[src/rtl/decoder_pkg.sv]
// Shared widths, types and a reference one-hot helper for the 3-to-8 decoder slice.
package decoder_pkg;

  localparam int unsigned DEC_IN_W  = 3;
  localparam int unsigned DEC_OUT_W = 8;

  typedef logic [DEC_IN_W-1:0]  dec_addr_t;
  typedef logic [DEC_OUT_W-1:0] dec_onehot_t;

  // Generic one-hot builder for callers that need a decode outside the core.
  function automatic dec_onehot_t onehot_of(input dec_addr_t addr);
    dec_onehot_t v;
    v       = '0;
    v[addr] = 1'b1;
    return v;
  endfunction

endpackage

[src/rtl/decoder_3to8_core.sv]
// Purely combinational enable-gated 3-to-8 decode.
module decoder_3to8_core
  import decoder_pkg::*;
(
  input  logic [DEC_IN_W-1:0]  A,
  input  logic                 E,
  output logic [DEC_OUT_W-1:0] Y_comb
);

  dec_onehot_t dec;

  always_comb begin
    dec = '0;
    case (A)
      3'd0:    dec = 8'b0000_0001;
      3'd1:    dec = 8'b0000_0010;
      3'd2:    dec = 8'b0000_0100;
      3'd3:    dec = 8'b0000_1000;
      3'd4:    dec = 8'b0001_0000;
      3'd5:    dec = 8'b0010_0000;
      3'd6:    dec = 8'b0100_0000;
      3'd7:    dec = 8'b1000_0000;
      default: dec = '0;
    endcase
  end

  assign Y_comb = E ? dec : '0;

endmodule

[src/rtl/decoder_3to8.sv]
// Registered 3-to-8 decoder: wraps the combinational core with the output
// register, the valid flop and the asynchronous active-high reset.
module decoder_3to8
  import decoder_pkg::*;
#(
  parameter int unsigned IN_W    = 3,
  parameter int unsigned OUT_W   = 8,
  parameter int unsigned REG_OUT = 1
) (
  input  logic             clk,
  input  logic             rst,
  input  logic [IN_W-1:0]  A,
  input  logic             E,
  output logic [OUT_W-1:0] Y,
  output logic             valid
);

  if (OUT_W != (32'd1 << IN_W)) begin : g_bad_out_w
    $error("decoder_3to8: OUT_W must equal 2**IN_W");
  end
  if (IN_W != DEC_IN_W) begin : g_bad_in_w
    $error("decoder_3to8: decode core supports IN_W == 3 only");
  end

  logic [OUT_W-1:0] y_comb;
  logic             valid_d;
  logic             valid_q;

  decoder_3to8_core u_core (
    .A      (A),
    .E      (E),
    .Y_comb (y_comb)
  );

  always_comb begin
    valid_d = E;
  end

  always_ff @(posedge clk or posedge rst) begin
    if (rst) valid_q <= 1'b0;
    else     valid_q <= valid_d;
  end

  assign valid = valid_q;

  if (REG_OUT != 0) begin : g_reg
    logic [OUT_W-1:0] y_d;
    logic [OUT_W-1:0] y_q;

    always_comb begin
      y_d = y_comb;
    end

    always_ff @(posedge clk or posedge rst) begin
      if (rst) y_q <= '0;
      else     y_q <= y_d;
    end

    assign Y = y_q;
  end else begin : g_comb
    // Pass-through still honours reset so Y stays low while rst is held.
    assign Y = rst ? '0 : y_comb;
  end

endmodule

[config.mk]
export PLATFORM = asap7
export DESIGN_NAME = decoder_3to8
export DESIGN_NICKNAME = d
export VERILOG_FILES = /design/src/rtl/decoder_pkg.sv /design/src/rtl/decoder_3to8_core.sv /design/src/rtl/decoder_3to8.sv
export SDC_FILE = /design/constraint.sdc
export NUM_CORES = 1
export LEC_CHECK = 0
export BUFFER_PORTS_ARGS = -buffer_cell BUFx3_ASAP7_75t_R
export CORE_AREA = 1 1 5.1 5.3
export CORNER = WC
export CTS_CLUSTER_DIAMETER = 20
export DETAILED_ROUTE_END_ITERATION = 12
export DIE_AREA = 0 0 6.1 6.3
export PLACE_DENSITY_LB_ADDON = 0.12
export SKIP_CTS_REPAIR_TIMING = 1
export SYNTH_ARGS = -nofsm -noshare
export SYNTH_HDL_FRONTEND = slang
export SYNTH_HIERARCHICAL = 1
export SYNTH_MINIMUM_KEEP_SIZE = 0
export SYNTH_SLANG_ARGS = --single-unit
export TNS_END_PERCENT = 20
[constraint.sdc]
# times in ps, capacitances in fF
create_clock -name clk -period 110 [get_ports clk]
set_clock_uncertainty 5 [all_clocks]
set_input_delay 16.5 -clock clk [delete_from_list [all_inputs] [get_ports clk]]
set_output_delay 16.5 -clock clk [all_outputs]
set_load 0.5 [all_outputs]
==> metrics.txt <==
Worst Tran Pin Value ~48 ps; Critical Path Slowest Stage Cell DFFASRHQNx1; count of state elements after synthesis 9; fin crit share 197%; GR peak layer M2; Switch Pwr 0.0370 mW; H-tree Lvls 1; TritonCTS Buffers 3; Core ar. 16.4 um^2; CTS tree built; sequential power share 40.2%; number of vias per cell 4.12; port buffer count 14; GRT Overall Usage 3.03%; # nets final 72; total vias in the final route 391; Reg clk slew, reported paths 27 ps; M4 usage 2.98%; Inserted Diodes 0; vias in the first global route roughly 320; # setup viols final 16; IO Count 15; RSZ-0062 raised after global routing yes; HPWL after DPL 62.7 um; placed cells 85; Hold WC Path Type input port to async pin; M2 Usage GRT 5.31%; critical-path maximum fanout 1; root buf cell BUFx2; Clk network pwr share 42.8%; worst slack after detailed placement -44.1 ps; status finished, violations left; worst setup margin -106 ps; DP Area 7.89 um^2; logic gate share of total power 17.1%; fraction of layout cells with a size suffix above 1 between 70% and 80%; Cell Pwr Density 14500 nW/um^2; Initial Util about 33%; max-cap viol count 0; first-pass GRT wire length 135 um; final core utilization a little over half; TNS Setup -1034 ps; Cell Count, Final, Fillers Out 95; Min Hold Slack 13.2 ps; Int Power 0.0882 mW; crit-path max cell delay 100 ps; P_leak 101 nW; DRT Wirelength 81 um; Initial DRT Pass Iterations 2; Area Overhead vs Synth 60.6%; Worst EP required just under 90 ps; drt wl/cell 0.853 um; CP Cell Sequence INVx3 > BUFx3; peak supply drop between 0.002 and 0.003 V; Avg Cell Area, Syn between 0.15 and 0.2 um^2; Cell Area, Synth about 5.4 um^2; violated checks setup timing; DR iter-0 viols 7; Rel. slew slack 85.0%; RD Place Congestion 0.483; Critical Path Source Type register; CP Capture Type output pin; Sw Share 29.5%; largest net degree at the start of global routing 10; CTS sink cnt 9; Antenna Nets Post-Route 0; synth unique cells 7; critical path class register to output pin; gr ovfl total 0; Period minus WS final 216 ps; M3 Track Usage GR ~4.5%; Synth Warn # 33; post-route cell area approximately 8.6 um^2; cell count after synthesis 32; CTS Buffer Depth 2; Final Hold Violating Endpoints 0; f_max between 4 and 5 GHz; max-slew violations 0; DRC 0; WP data arrival 195 ps; Seq/Total Area, Yosys roughly 64%; Die Width 6.10 um; Pwr Total 0.125 mW; die area 38.4 um^2; Die H 6.30 um; row cnt 15
[registers in the layout, indices dropped and copies added, names as in the netlist]
| name | cells |
|---|---|
| valid | 1 |
| Y | 8 |
[layer usage]
| metal | part of all wire [%] | wire, um | vias up |
|---|---|---|---|
| M5 | 6.2 | 5 | 0 |
| M6 | 0 | 0 | 0 |
| M3 | 44 | 36 | 28 |
| M1 | - | - | 152 |
| M7 | 0 | 0 | - |
| M4 | 16 | 13 | 10 |
| M2 | 31 | 25 | 201 |
[placed cells by master (no fill, tap or decap)]
| cell type | synthesis | routed |
|---|---|---|
| NOR2x1 | 1 | 1 |
| TIEHIx1 | 1 | 9 |
| BUFx3 | 0 | 14 |
| BUFx2 | 0 | 11 |
| INVx2 | 2 | 2 |
| AND3x2 | 2 | 2 |
| DFFASRHQNx1 | 9 | 9 |
| INVx3 | 11 | 11 |
| AND4x2 | 6 | 6 |
[critical path: cells and delay by family, from the launching register on]
family / cells / cell delay, ps
buffers and inverters: 2 / 38
DFF: 1 / 100
[area by class of cell]
class,instances,area (um^2)
Fill cell,108,7.79
Sequential cell,9,3.41
Timing Repair Buffer,21,1.74
Multi-Input combinational cell,9,0.991
Inverter,13,0.919
Tap cell,30,0.875
Tie cell,9,0.394
Clock buffer,4,0.292
[Yosys cell counts]
| master | count | area share (%) |
|---|---|---|
| INVx3 | 11 | 15 |
| TIEHIx1 | 1 | 0.82 |
| AND4x2 | 6 | 13 |
| DFFASRHQNx1 | 9 | 64 |
| NOR2x1 | 1 | 1.6 |
| INVx2 | 2 | 2.2 |
| AND3x2 | 2 | 3.8 |
[worst paths after layout]
check | slack [ps] | to | start
worst max-delay path | -106 | Y[6] | Y[6]
worst min-delay path | 13 | Y[2] | rst
max in group asynchronous | 66 | Y[1] | rst
min in group clk | 14 | Y[4] | E
[power groups by stage]
stage	sequential, mW	clock, mW	combinational [mW]
final	0.0503	0.0536	0.0214
after CTS	0.0503	0.0545	0.0187
after detailed placement	0.0515	0	0.0187
after global placement	0.0515	0	0.0187
after global routing	0.0504	0.0580	0.0227
after floorplan	0.0514	0	0.00804
[cells by family (layout without fill, tap and decap cells)]
| logic type | count (synthesis) | after routing | share of synthesized area [%] |
|---|---|---|---|
| buf+inv | 13 | 38 | 17.1 |
| flops | 9 | 9 | 63.6 |
| simple gates | 9 | 9 | 18.5 |
| other cells | 1 | 9 | 0.815 |
(Power assumes the default switching activity.)
